<file path="src/rtl/paddle_pot_emu.sv">
// Paddle potentiometer emulator: per-channel position registers moved once per frame,
// plus a frame-synchronous discharge/charge sequencer that produces pot-comparator pulses.
module paddle_pot_emu #(
  parameter int unsigned CHANNELS     = 2,
  parameter int unsigned POS_W        = 8,
  parameter int unsigned POS_MIN      = 0,
  parameter int unsigned POS_MAX      = 255,
  parameter int unsigned STEP         = 2,
  parameter int unsigned ACCEL        = 6,
  parameter int unsigned ACCEL_FRAMES = 8,
  parameter int unsigned DISCH_CYC    = 64,
  parameter int unsigned BASE         = 16,
  parameter int unsigned SHIFT        = 2
) (
  input  logic                      clk,
  input  logic                      reset,
  input  logic                      ce,
  input  logic                      vsync,
  input  logic [CHANNELS-1:0]       up,
  input  logic [CHANNELS-1:0]       down,
  input  logic [CHANNELS-1:0]       center,
  output logic [CHANNELS*POS_W-1:0] pos,
  output logic [CHANNELS-1:0]       pot_out,
  output logic [CHANNELS-1:0]       pot_dwn,
  output logic                      busy
);

  localparam int unsigned CHG_MAX = BASE + ((POS_MAX - POS_MIN) << SHIFT);
  localparam int unsigned CNT_TOP = (DISCH_CYC > CHG_MAX) ? DISCH_CYC : CHG_MAX;
  localparam int unsigned CNT_W   = $clog2(CNT_TOP + 1);
  localparam int unsigned HELD_W  = $clog2(ACCEL_FRAMES + 1);
  localparam int unsigned CENTER  = (POS_MIN + POS_MAX) / 2;

  typedef logic [POS_W-1:0]  pos_t;
  typedef logic [POS_W:0]    ext_t;
  typedef logic [CNT_W-1:0]  cnt_t;
  typedef logic [HELD_W-1:0] held_t;
  typedef enum logic [1:0] {IDLE, DISCH, CHARGE, DONE} state_t;

  state_t              state_q, state_n;
  cnt_t                cnt_q, cnt_n;
  logic [CHANNELS-1:0] pot_q, pot_n;
  logic                vsync_q, armed_q, frame_edge;
  pos_t                pos_q [CHANNELS];
  pos_t                pos_n [CHANNELS];
  held_t               held_q [CHANNELS];
  held_t               held_n [CHANNELS];
  logic [CHANNELS-1:0] dir_up_q, dir_up_n;
  ext_t                ext [CHANNELS];
  ext_t                stp [CHANNELS];
  cnt_t                tgt [CHANNELS];

  // armed_q blocks a frame edge after reset until vsync has been observed low
  assign frame_edge = ce & vsync & ~vsync_q & armed_q;

  always_comb begin
    dir_up_n = dir_up_q;
    for (int unsigned i = 0; i < CHANNELS; i++) begin
      pos_n[i]  = pos_q[i];
      held_n[i] = held_q[i];
      ext[i]    = {1'b0, pos_q[i]};
      stp[i]    = (held_q[i] >= held_t'(ACCEL_FRAMES)) ? ext_t'(ACCEL) : ext_t'(STEP);
      tgt[i]    = cnt_t'(BASE) + (cnt_t'(pos_q[i] - pos_t'(POS_MIN)) << SHIFT);
      if (center[i]) begin
        pos_n[i]  = pos_t'(CENTER);
        held_n[i] = '0;
      end else if (up[i] == down[i]) begin
        held_n[i] = '0;
      end else begin
        if (up[i])
          pos_n[i] = (ext[i] + stp[i] > ext_t'(POS_MAX)) ? pos_t'(POS_MAX) : pos_t'(ext[i] + stp[i]);
        else
          pos_n[i] = (ext[i] < ext_t'(POS_MIN) + stp[i]) ? pos_t'(POS_MIN) : pos_t'(ext[i] - stp[i]);
        if (held_q[i] != '0 && dir_up_q[i] == up[i])
          held_n[i] = (held_q[i] == held_t'(ACCEL_FRAMES)) ? held_q[i] : held_q[i] + held_t'(1);
        else
          held_n[i] = held_t'(1);
        dir_up_n[i] = up[i];
      end
    end
  end

  always_comb begin
    state_n = state_q;
    cnt_n   = cnt_q;
    pot_n   = pot_q;
    if (frame_edge) begin
      state_n = DISCH;
      cnt_n   = '0;
      pot_n   = '0;
    end else if (ce) begin
      case (state_q)
        DISCH: begin
          if (cnt_q == cnt_t'(DISCH_CYC - 1)) begin
            state_n = CHARGE;
            cnt_n   = '0;
          end else begin
            cnt_n = cnt_q + cnt_t'(1);
          end
        end
        CHARGE: begin
          for (int unsigned i = 0; i < CHANNELS; i++)
            if (cnt_q == tgt[i]) pot_n[i] = 1'b1;
          if (cnt_q == cnt_t'(CHG_MAX)) begin
            state_n = DONE;
            pot_n   = '1;
          end else begin
            cnt_n = cnt_q + cnt_t'(1);
          end
        end
        default: ;
      endcase
    end
  end

  always_ff @(posedge clk or posedge reset) begin
    if (reset) begin
      state_q  <= IDLE;
      cnt_q    <= '0;
      pot_q    <= '0;
      vsync_q  <= 1'b0;
      armed_q  <= 1'b0;
      dir_up_q <= '0;
      for (int unsigned i = 0; i < CHANNELS; i++) begin
        pos_q[i]  <= pos_t'(CENTER);
        held_q[i] <= '0;
      end
    end else if (ce) begin
      state_q <= state_n;
      cnt_q   <= cnt_n;
      pot_q   <= pot_n;
      vsync_q <= vsync;
      armed_q <= armed_q | ~vsync;
      if (frame_edge) begin
        dir_up_q <= dir_up_n;
        for (int unsigned i = 0; i < CHANNELS; i++) begin
          pos_q[i]  <= pos_n[i];
          held_q[i] <= held_n[i];
        end
      end
    end
  end

  always_comb begin
    pos = '0;
    for (int unsigned i = 0; i < CHANNELS; i++)
      pos[i*POS_W +: POS_W] = pos_q[i];
  end

  assign pot_out = pot_q;
  assign pot_dwn = {CHANNELS{state_q == DISCH}};
  assign busy    = (state_q == DISCH) || (state_q == CHARGE);

endmodule

</file>
<file path="config.mk">
export PLATFORM = asap7
export DESIGN_NAME = paddle_pot_emu
export DESIGN_NICKNAME = d
export VERILOG_FILES = /design/src/rtl/paddle_pot_emu.sv
export SDC_FILE = /design/constraint.sdc
export NUM_CORES = 1
export LEC_CHECK = 0
export BUFFER_PORTS_ARGS = -buffer_cell BUFx3_ASAP7_75t_R
export CORE_ASPECT_RATIO = 2
export CORE_MARGIN = 3
export CORE_UTILIZATION = 32
export CORNER = TC
export DETAILED_ROUTE_END_ITERATION = 8
export PLACE_DENSITY = 0.55
export RECOVER_POWER = 100
export SETUP_SLACK_MARGIN = 20.0
export SLEW_MARGIN = 10
export SYNTH_ARGS = -nofsm -noshare
export SYNTH_HDL_FRONTEND = slang
export SYNTH_SLANG_ARGS = --single-unit
export TNS_END_PERCENT = 1
</file>
<file path="constraint.sdc">
# times in ps, capacitances in fF
create_clock -name clk -period 376 [get_ports clk]
set_input_delay 56.4 -clock clk [delete_from_list [all_inputs] [get_ports clk]]
set_output_delay 56.4 -clock clk [all_outputs]
set_load 5 [all_outputs]
</file>
## After elaboration in Yosys (flattened, before gate mapping)

Index checks and enable logic that the tools add are counted.

| operators by class | value |
|---|---|
| add/sub/neg operators | 9 |
| $lt $le $gt $ge | 6 |
| equality and inequality tests | 19 |
| muxes and demuxes | 33 |
| bitwise operators | 10 |
| reduce and logical (&&, ||, !) cells | 19 |

Operators by type and width:

| kind | count |
|---|---|
| 8-bit 2-to-1 mux | 10 |
| 11-bit 2-to-1 mux | 3 |
| 4-bit 2-to-1 mux | 8 |
| 5-bit by 10-bit adder with 11-bit output (first input constant) | 2 |
| 11-bit equality test | 2 |
| 11-bit case mux with 2 select lines | 1 |
| 3-bit AND reduction | 7 |
| 8-bit by 3-bit adder with 9-bit output | 2 |
| 9-bit by 8-bit > comparator with 1-bit output (second input constant) | 2 |
| 8-bit by 3-bit < comparator with 1-bit output | 2 |
| 8-bit by 3-bit subtractor with 8-bit output | 2 |
| 2-bit 2-to-1 mux | 6 |
| 4-bit AND reduction | 3 |
| 11-bit by 1-bit adder with 11-bit output (second input constant) | 1 |
| 11-bit equality test (second input constant) | 1 |
| 11-bit by 6-bit equality test with 1-bit output (second input constant) | 1 |
| 3-bit nonzero test | 3 |
| 4-bit by 1-bit adder with 4-bit output (second input constant) | 2 |
| 4-bit equality test (second input constant) | 2 |
| 4-bit greater-or-equal comparator (second input constant) | 2 |
| 4-bit inequality test (second input constant) | 2 |
| 4-bit nonzero test | 2 |
| 3-bit 2-to-1 mux | 2 |
| 3-bit inequality test (second input constant) | 2 |
| 13 further kinds | 26 |

| word-level totals | value |
|---|---|
| flip-flop bits (word level) | 43 |
| output and inout bits | 21 |
| word-level logic and storage cells | 108 |

## Depth between registers and ports, before layout

Gate-level depths: netlist of the first run.

| logic depth | value |
|---|---|
| word-level depth | 8 |
| gate-level depth with buffers | 8 |
| gate-level depth less buffers | 7 |

## Worst setup path before layout of the first run

No wires, ideal clock.

| timing | value |
|---|---|
| path type | reg2reg |
| start point | register pos_q, in the netlist pos[10] |
| end point | register pos_q, in the netlist pos[11] |
| library setup time | 28.6 ps |
| data arrival time | 334.9 ps |
| data required time | 347.4 ps |
| slack | 12.5 ps |
| stages on the path, launching flop included | 9 |
| buffers on the path | 1 |
| cell sequence | DFFASRHQNx1 > BUFx2 > INVx1 > FAx1 > AND5x1 > AO21x1 > AO21x1 > OA211x2 > AOI21x1 |

| between the ends | value |
|---|---|
| cells in the longest elaborated chain, start to end | 6 |
| elaborated cells on any way between the ends | 9 |
| classes of those cells | add/sub: 2; order compare: 2; mux: 5 |

RTL lines:

| what | RTL line | RTL |
|---|---|---|
| from (decl) | 44 | `pos_t pos_q [CHANNELS];` |
| from (signal, indexed assignment) | 125 | `pos_q[i] <= pos_t'(CENTER);` |
| from (signal, indexed assignment) | 137 | `pos_q[i] <= pos_n[i];` |
| 8-bit by 3-bit adder with 9-bit output | 71 | `pos_n[i] = (ext[i] + stp[i] > ext_t'(POS_MAX)) ? pos_t'(POS_MAX) : pos_t'(ext[i] + stp[i]);` |
| 9-bit by 8-bit > comparator with 1-bit output | 71 |  |
| 8-bit 2-to-1 mux | 71 |  |
| 8-bit 2-to-1 mux (*) | 70 | `if (up[i])` |
| 8-bit 2-to-1 mux (*) | 67 | `end else if (up[i] == down[i]) begin` |
| 8-bit 2-to-1 mux (*) | 64 | `if (center[i]) begin` |

Mark *: on every way between the ends. The rest lies on a longest branch, timed or not. The select of a mux whose other input is x is not followed.
A chain may end at the register's enable or synchronous reset.

## Worst setup path in the final report of the first run

| timing | value |
|---|---|
| start point | register cnt_q[1] |
| end point | register cnt_q[6] |

| between the ends | value |
|---|---|
| cells in the longest elaborated chain, start to end | 4 |
| elaborated cells on any way between the ends | 9 |
| classes of those cells | add/sub: 1; eq/ne: 3; mux: 4; reduce/logical: 1 |

RTL lines:

| what | RTL line | RTL |
|---|---|---|
| from (decl) | 41 | `cnt_t cnt_q, cnt_n;` |
| from (signal assigned) | 130 | `cnt_q <= cnt_n;` |
| 11-bit by 1-bit adder with 11-bit output / 11-bit by 6-bit equality test with 1-bit output (equally long branches) | 98, 108, 94 |  |
| 11-bit 2-to-1 mux (on tied branches) | 104, 94 |  |
| 11-bit case mux with 2 select lines | 92 | `case (state_q)` |
| 11-bit 2-to-1 mux | 87 | `if (frame_edge) begin` |

Parallel ways exist; a longest one is shown, timed or not. The select of a mux whose other input is x is not followed.

==> results of run 1 <==
==> layout make-up <==
cell class | instances | area [sq um] | share of cell area (%)
flip-flops and latches | 43 | 16.30 | 26.99
tie cells | 43 | 1.881 | 3.114
clock inverters | 1 | 0.08748 | 0.1449
clock buffers | 7 | 0.7873 | 1.304
multi-input cells | 285 | 31.59 | 52.32
inverters | 45 | 1.983 | 3.283
well taps | 132 | 3.849 | 6.374
repair buffers | 49 | 3.907 | 6.470
==> final timing paths <==
| path | from | end | slack, ps | depth (start not counted) |
|---|---|---|---|---|
| max in group asynchronous | reset | pot_out[1] | 143 | 3 |
| min reg2reg | pos[8] | pos[8] | 62 | 1 |
| max | cnt_q[1] | cnt_q[6] | 41 | 5 |
| min in group asynchronous | reset | held_q[5] | 81 | 2 |
| max reg2reg | cnt_q[1] | cnt_q[6] | 41 | 5 |
| min | vsync | armed_q | 8 | 2 |
==> cell families after synthesis <==
group	after synthesis	share of synthesized area (%)
other	1	0.08326
buffers and inverters	77	8.743
and+or+nand+nor	147	27.39
AOI/OAI and AO/OA	115	25.40
adders and majority gates	4	1.554
xor gates and xnor gates	19	5.801
DFF	43	31.03
==> state kept, by name, indices dropped and copies added, names as in the netlist <==
name and cells:
pos 16, state_q 2, vsync_q 1, pot_out 2, armed_q 1, dir_up_q 2
cnt_q 11, held_q 8
==> cell usage after synthesis (all sizes together) (9+ instances only) <==
cell	instances	share of area, %
NAND2	23	3.8
AND2	17	2.8
AND5	9	2.0
INV	45	3.8
OAI21	18	4.0
AND3	14	2.4
BUF	32	5.0
OA21	16	3.1
NOR2	15	2.5
OA211	11	2.4
OR3	24	4.0
AO21	33	5.5
AOI21	14	3.1
OR4	14	2.7
DFFASRHQN	43	31
AND4	10	1.9
XNOR2	10	3.1
XOR2	9	2.7
==> routing by layer <==
layer  up-vias  global-route usage, %
M6           0                      0
M1        1521                      -
M5           0                  1.429
M2        2314                  7.120
M4          24                  1.305
M7           -                      0
M3         180                  10.56
==> power by group <==
group | switching, mW | total [mW] | leakage (nW) | internal [mW]
registers | 0.0535 | 0.205 | 7.47 | 0.152
logic | 0.173 | 0.326 | 36.3 | 0.153
clock network | 0.0486 | 0.0878 | 1.07 | 0.0392
==> through the flow <==
stage                     setup WS (ps)  cells  cell area (sq um)  util (%)  hold WS, ps
after global placement            49.68    597              59.92     37.29        61.96
after CTS                         45.55    605              60.80     37.83        4.175
after global routing              33.34    605              60.39     37.58        4.250
after floorplan                   21.79    448              54.38         -        53.17
final                             40.86    605              60.39     37.58        8.365
after detailed placement          45.15    597              59.92     37.29        63.29
==> worst max-delay path, stage by stage (launching register included) <==
cell and delay, ps:
DFFASRHQNx1 84, AND2x2 34, AND5x1 63, AND3x1 71, OR3x1 34, AND3x1 27
==> results.cfg, run 1 <==
[sta]
tightest_slew_ps = 367.3
skew_ps = 4.474
relSlewSlack_pct = -14.79
fin_crit_ps = 335.1
fmaxAchievable_mhz = 2984
finalSetupTns_ps = 0
period_share_pct = 89.13
finalSetupViolCount = 0
drv_slew = 36
rsz0062_at_grt = false
hold_viol = 0

[detailed_routing]
routed_wl_um = 1302
highest_layer = M5
antenna_left = 0
vias = 4039
drc_errors = 0
wl_m4_um = 85
m3_length_um = 776
drt_pass1_iterations = 4
wl_m2_um = 399
drt_iter0_markers = 113
drt-wirelength-per-cell_um = 2.152
drt-vias-per-instance = 6.676

[power]
total_power_mw = 0.6195
peakVddDrop_uv = 2600
p_per_area_mw_per_mm2 = 10260
leakage_nw = 44.84

[finish]
syn_to_final_growth_pct = 14.96
fill_cells = 841
final_common_cell = INVx1
drive_gt1_share_pct = 28.12
final_cell_mix = INVx1 (44), DFFASRHQNx1 (43), TIEHIx1 (43), AO21x1 (33), BUFx2 (27)
diodes = 0
final_nets = 486

[floorplanning]
start_util_pct = 32.69
die_area_sq_um = 363.2
rows = 66
dieWidth_um = 15.06
ios = 31
core_area_sq_um = 160.7
die_y_um = 24.12

[outcome]
status = finished, violations left
failed_checks = slew limit

[setup_path]
cp-start-kind = register
cp_data_required_time_ps = 418
crit_path_end_kind = register
cp.arrival_ps = 377
critPathMaxFanout = 11
criticalPathCategory = register to register

[synth]
yosysWarnings = 1
syn_area_sq_um = 52.53
seq_area_frac_synth_pct = 31.03
ys_ff_latch = 43
synth_cells = 406
synth_flop_cell = DFFASRHQNx1
async_flop_share_pct = 100.0
synth_cell_types = 38
syn-mean-instance-area_sq_um = 0.1294

[job]
maxCapViolations = 0

[clocking]
cts_tree = built
cts.repair.resized = 0
hold_buffers = 0
clockBufferDepth = 2
cts.sink_count = 43
cts_inserted_buffers = 5
clk_pin_slew_worst_paths_ps = 28
cts_root_buf = BUFx4
htree_levels = 2
clk_latency_ps = 60
cts_setup_buffers = 0

[global_routing]
grt_overflow = 0
grt_pass1_wl_um = 2005
track_usage_pct = 4.293
grt_max_degree = 36
grt_pass1_vias = 3801

[placement]
dpl.hpwl_um = 1048
place_congestion = 0.5666
port_buffers = 30

[hold_path]
hold_class = primary input to register
No activity file was read; power rests on OpenSTA's default activity.
==> inputs of run 2 (changes only) <==
--- a/config.mk
+++ b/config.mk
@@ -11,7 +11,7 @@
 export CORE_UTILIZATION = 32
 export CORNER = TC
 export DETAILED_ROUTE_END_ITERATION = 8
-export PLACE_DENSITY = 0.55
+export PLACE_DENSITY = 0.57
 export RECOVER_POWER = 100
 export SETUP_SLACK_MARGIN = 20.0
 export SLEW_MARGIN = 10
==> constraint.sdc (replaced) <==
# times in ps, capacitances in fF
create_clock -name clk -period 300 [get_ports clk]
set_input_delay 45 -clock clk [delete_from_list [all_inputs] [get_ports clk]]
set_output_delay 45 -clock clk [all_outputs]
set_load 5 [all_outputs]
==> run 2 against run 1 <==
  * The flow finishes with violations (setup timing)
  * Global-route usage rose by 0.064 points
  * Power rose by 34%
  * Critical path depth rose by 2
  * Cell area rose by 6.8%
  * Highest routed layer unchanged
  * Combinational power rose by 50%
  * Cell count rose by 6.8%
==> results.cfg, run 2 (same netlist as run 1, synthesis figures left out) <==
[setup_path]
crit_path_end = pos[11]
crit_path_end_kind = register
cp-start-kind = register
r2r_slack_ps = -2
reg2reg_depth = 7
crit_start = pos[10]
cp_data_required_time_ps = 344
criticalPathCategory = register to register
cp.arrival_ps = 345
critPathMaxFanout = 5
worstReg2RegStart = pos[10]
regToRegEndpoint = pos[11]

[hold_path]
hold_class = primary input to register

[detailed_routing]
drc_errors = 0
drt-wirelength-per-cell_um = 2.060
vias = 4165
drt-vias-per-instance = 6.447
antenna_left = 0
routed_wl_um = 1331
drt_iter0_markers = 86
drt_pass1_iterations = 4

[floorplanning]
start_util_pct = 32.69
dieWidth_um = 15.06
rows = 66
die_y_um = 24.12
die_area_sq_um = 363.2
ios = 31
core_area_sq_um = 160.7

[sta]
finalSetupTns_ps = -1.662
tightest_slew_ps = 278.4
fin_crit_ps = 301.7
relSlewSlack_pct = 13.00
drv_slew = 0
fmaxAchievable_mhz = 3315
worst_slack_ps = -1.662
period_share_pct = 100.6
skew_ps = 3.830
finalSetupViolCount = 1
hold_viol = 0
rsz0062_at_grt = true

[job]
maxCapViolations = 0

[finish]
syn_to_final_growth_pct = 22.79
largest_reg_flops = 16
final_cell_mix = BUFx3 (69), DFFASRHQNx1 (43), TIEHIx1 (43), INVx1 (42), AO21x1 (31)
final_common_cell = BUFx3
final_cell_area_sq_um = 64.50
drive_gt1_share_pct = 35.60
final_nets = 527
diodes = 0
fill_cells = 883

[clocking]
htree_levels = 2
clk_pin_slew_worst_paths_ps = 29
cts_tree = built
cts_inserted_buffers = 5
cts_root_buf = BUFx4
cts.sink_count = 43
clk_latency_ps = 59
clockBufferDepth = 2

[placement]
place_congestion = 0.5559
preCtsSetupSlack_ps = -11.45
port_buffers = 30
dpl.hpwl_um = 1103
place_area_sq_um = 63.29

[outcome]
status = finished, violations left
failed_checks = setup timing

[global_routing]
grt_max_degree = 27
grt_pass1_wl_um = 2054
track_usage_pct = 4.357
grt_pass1_vias = 3932
grt_overflow = 0

[power]
leakage_nw = 52.52
power_switching_mw = 0.3639
power.internal_mw = 0.4642
peakVddDrop_uv = 2991
comb_power_share_pct = 59.0
seqPwrFrac_pct = 28.7
p_clk_share_pct = 12.4
p_per_area_mw_per_mm2 = 12840
switching_share_pct = 43.94
total_power_mw = 0.8281
## run 2: cell type report
type | count | area, sq um | share of cell area [%]
Inverter | 45 | 2.041 | 3.165
Tap cell | 132 | 3.849 | 5.967
Tie cell | 43 | 1.881 | 2.916
Sequential cell | 43 | 16.30 | 25.27
Timing Repair Buffer | 90 | 7.786 | 12.07
Multi-Input combinational cell | 285 | 31.84 | 49.37
Clock inverter | 3 | 0.2916 | 0.4521
Clock buffer | 5 | 0.5103 | 0.7911
## run 2: how the worst min path moves through the flow
stage	from	end	slack (ps)	cells after the start
CTS	center[0]	pos[0]	4	3
floorplan	vsync	armed_q	42	1
global placement	vsync	armed_q	61	2
finish	center[0]	pos[0]	7	3
global route	center[0]	pos[0]	5	3
detailed placement	vsync	armed_q	61	2
## run 2: per-stage QoR
stage / hold slack [ps] / cells / util [%]
finish: 6.590 / 646 / 40.14
global route: 5.327 / 646 / 40.14
global placement: 61.44 / 632 / 39.38
detailed placement: 61.49 / 632 / 39.38
floorplan: 41.77 / 448 / -
CTS: 4.339 / 644 / 40.17
## run 2: timing repair
| action | CTS | global route |
|---|---|---|
| pin swaps | 20 | 13 |
| setup buffers | 3 | 2 |
| endpoints found under the setup margin | 20 | 22 |
| resized for setup | 5 | 3 |
| hold buffers | 1 | 0 |
| endpoints found under the hold margin | 1 | 0 |
## run 2: per-layer routing
metal | wire length, um | part of all wire, % | track usage, % | up-vias
M7 | 0 | 0 | 0 | -
M6 | 0 | 0 | 0 | 0
M5 | 36 | 2.7 | 1.310 | 0
M4 | 89 | 6.7 | 1.381 | 22
M3 | 800 | 60 | 11.00 | 145
M2 | 405 | 30 | 6.974 | 2395
M1 | - | - | - | 1603
## run 2: worst max-delay path, cell delays in order, from the launching register on
cell         delay [ps]
DFFASRHQNx1          83
INVx3                19
FAx1                 40
AND5x1               42
AO21x2               30
AO21x1               23
OA211x2              36
AOI21x1              13
## run 2: power by group through the flow
stage	clock [mW]	sequential, mW	combinational, mW
global placement	0	0.244	0.477
global route	0.109	0.241	0.511
floorplan	0	0.231	0.384
finish	0.102	0.237	0.488
CTS	0.104	0.238	0.490
detailed placement	0	0.246	0.480
==> inputs of run 3 (changes only) <==
--- a/config.mk
+++ b/config.mk
@@ -6,12 +6,15 @@
 export NUM_CORES = 1
 export LEC_CHECK = 0
 export BUFFER_PORTS_ARGS = -buffer_cell BUFx3_ASAP7_75t_R
+export CELL_PAD_IN_SITES_DETAIL_PLACEMENT = 0
+export CELL_PAD_IN_SITES_GLOBAL_PLACEMENT = 1
 export CORE_ASPECT_RATIO = 2
 export CORE_MARGIN = 3
 export CORE_UTILIZATION = 32
 export CORNER = TC
 export DETAILED_ROUTE_END_ITERATION = 8
-export PLACE_DENSITY = 0.57
+export MAX_ROUTING_LAYER = M5
+export PLACE_DENSITY = 0.66
 export RECOVER_POWER = 100
 export SETUP_SLACK_MARGIN = 20.0
 export SLEW_MARGIN = 10
==> run 3 against run 2 <==
  * Clock skew grew 1.6 ps
  * Global-route usage grew 1.4 points
  * Via count shrank 2.3%
  * Core utilization is the same
  * The run now ends clean
  * Die area is the same
  * Largest cell class unchanged
  * Setup slack gained 3.9 ps
==> results.cfg, run 3 (same netlist as run 1, synthesis figures left out) <==
[finish]
fill_cells = 879
final_nets = 531
final_cell_mix = BUFx3 (60), DFFASRHQNx1 (43), TIEHIx1 (43), INVx1 (40), BUFx2 (34)
syn_to_final_growth_pct = 22.79
multi_input_area_sq_um = 31.76
largest_reg_flops = 16
drive_gt1_share_pct = 35.71
final_common_cell = BUFx3
finalNonFillerCells = 650
final_util_pct = 40.14
diodes = 0
seq_area_sq_um = 16.30

[global_routing]
track_usage_pct = 5.752
grt_pass1_wl_um = 2054
grt_pass1_vias = 3919
grt_overflow = 0
grt_max_degree = 25

[floorplanning]
ios = 31
start_util_pct = 32.69
die_y_um = 24.12
dieWidth_um = 15.06
core_area_sq_um = 160.7
rows = 66
die_area_sq_um = 363.2

[sta]
fmaxAchievable_mhz = 3358
drv_slew = 0
rsz0062_at_grt = true
hold_viol = 0
relSlewSlack_pct = 14.46
skew_ps = 5.442
period_share_pct = 99.26
fin_crit_ps = 297.8
tightest_slew_ps = 273.7
finalSetupViolCount = 0
holdWs_ps = 7.170

[setup_path]
criticalPathCategory = register to register
crit_path_end = cnt_q[5]
cp_data_required_time_ps = 342
crit_path_end_kind = register
regToRegEndpoint = cnt_q[5]
crit_start = cnt_q[2]
cp.arrival_ps = 340
r2r_slack_ps = 2
critPathMaxFanout = 9
worstReg2RegStart = cnt_q[2]
cp-start-kind = register
reg2reg_depth = 6

[placement]
port_buffers = 30
place_congestion = 0.6073
dpl.hpwl_um = 1127
placed_cells = 637

[detailed_routing]
drt-wirelength-per-cell_um = 2.060
drt-vias-per-instance = 6.258
drt_pass1_iterations = 4
drc_errors = 0
vias = 4068
drt_iter0_markers = 119
m3_length_um = 805
highest_layer = M5
antenna_left = 0
wl_m2_um = 421
routed_wl_um = 1339
wl_m4_um = 71

[power]
leakage_nw = 51.82
switching_share_pct = 43.08
power_switching_mw = 0.3593
comb_power_share_pct = 58.8
p_per_area_mw_per_mm2 = 12930
power.internal_mw = 0.4746
seqPwrFrac_pct = 28.1
peakVddDrop_uv = 2848
p_clk_share_pct = 13.1

[job]
maxCapViolations = 0

[hold_path]
hold_class = primary input to register

[clocking]
clk_latency_ps = 60
cts_root_buf = BUFx4
clk_pin_slew_worst_paths_ps = 30
htree_levels = 2
cts.sink_count = 43
clockBufferDepth = 2
cts_inserted_buffers = 5
cts_tree = built

[outcome]
status = complete, no violations
==> run 3: changes by cell type in the layout (fill, tap and decap cells not counted), moves of 2 or more <==
cell    before  now
AND3x1      11   13
INVx1       42   40
BUFx2       18   34
BUFx6f       3    0
BUFx3       69   60
INVx2        1    3
==> run 3: critical path, stage by stage (launching register included) <==
cell	delay (ps)
DFFASRHQNx1	74
BUFx2	29
NOR2x1	13
AND5x1	46
AND3x1	55
BUFx3	34
OA211x2	27
==> run 3: repair_timing <==
| item | in CTS | in global routing |
|---|---|---|
| gates resized for setup | 0 | 10 |
| hold buffers | 1 | 0 |
| endpoints found under the hold margin | 1 | 0 |
| endpoints found under the setup margin | 14 | 21 |
| setup buffers | 1 | 3 |
| pin swaps | 0 | 29 |
==> run 3: worst min-delay path by stage <==
stage          slack, ps  cells after the start       to       from
2_1_floorplan         42                      1  armed_q      vsync
3_3_place_gp          61                      2  armed_q      vsync
3_5_place_dp          62                      2  armed_q      vsync
4_1_cts                5                      3   pos[0]  center[0]
5_1_grt                5                      3   pos[0]  center[0]
6_report               7                      3   pos[0]  center[0]
==> run 3: per-layer routing <==
layer / track usage (%) / vias to the layer above
M1: - / 1610
M2: 7.364 / 2282
M3: 11.00 / 157
M4: 1.132 / 19
M5: 1.504 / 0
M6: - / 0
M7: - / -
==> run 3: final cells by class <==
cell class              count  area share, %
multi-input cells         285          49.23
flip-flops and latches     43          25.27
repair buffers             94          12.05
well taps                 132          5.967
inverters                  45          3.210
tie cells                  43          2.916
clock buffers               7          1.221
clock inverters             1         0.1356
==> run 3: metrics by stage <==
stage | TNS [ps] | setup WS, ps | cell area, sq um | power (mW)
floorplan | -101.5 | -19.92 | 54.49 | 0.6155
global placement | 0 | 3.900 | 63.55 | 0.7240
detailed placement | 0 | 1.807 | 63.55 | 0.7282
CTS | 0 | 0.1077 | 64.59 | 0.8367
global route | -12.43 | -3.596 | 64.50 | 0.8662
finish | 0 | 2.231 | 64.50 | 0.8339
==> run 3: power groups by stage <==
stage	clock network (mW)	registers [mW]	logic [mW]
floorplan	0	0.231	0.384
global placement	0	0.242	0.482
detailed placement	0	0.242	0.486
CTS	0.111	0.236	0.490
global route	0.115	0.238	0.514
finish	0.109	0.234	0.490
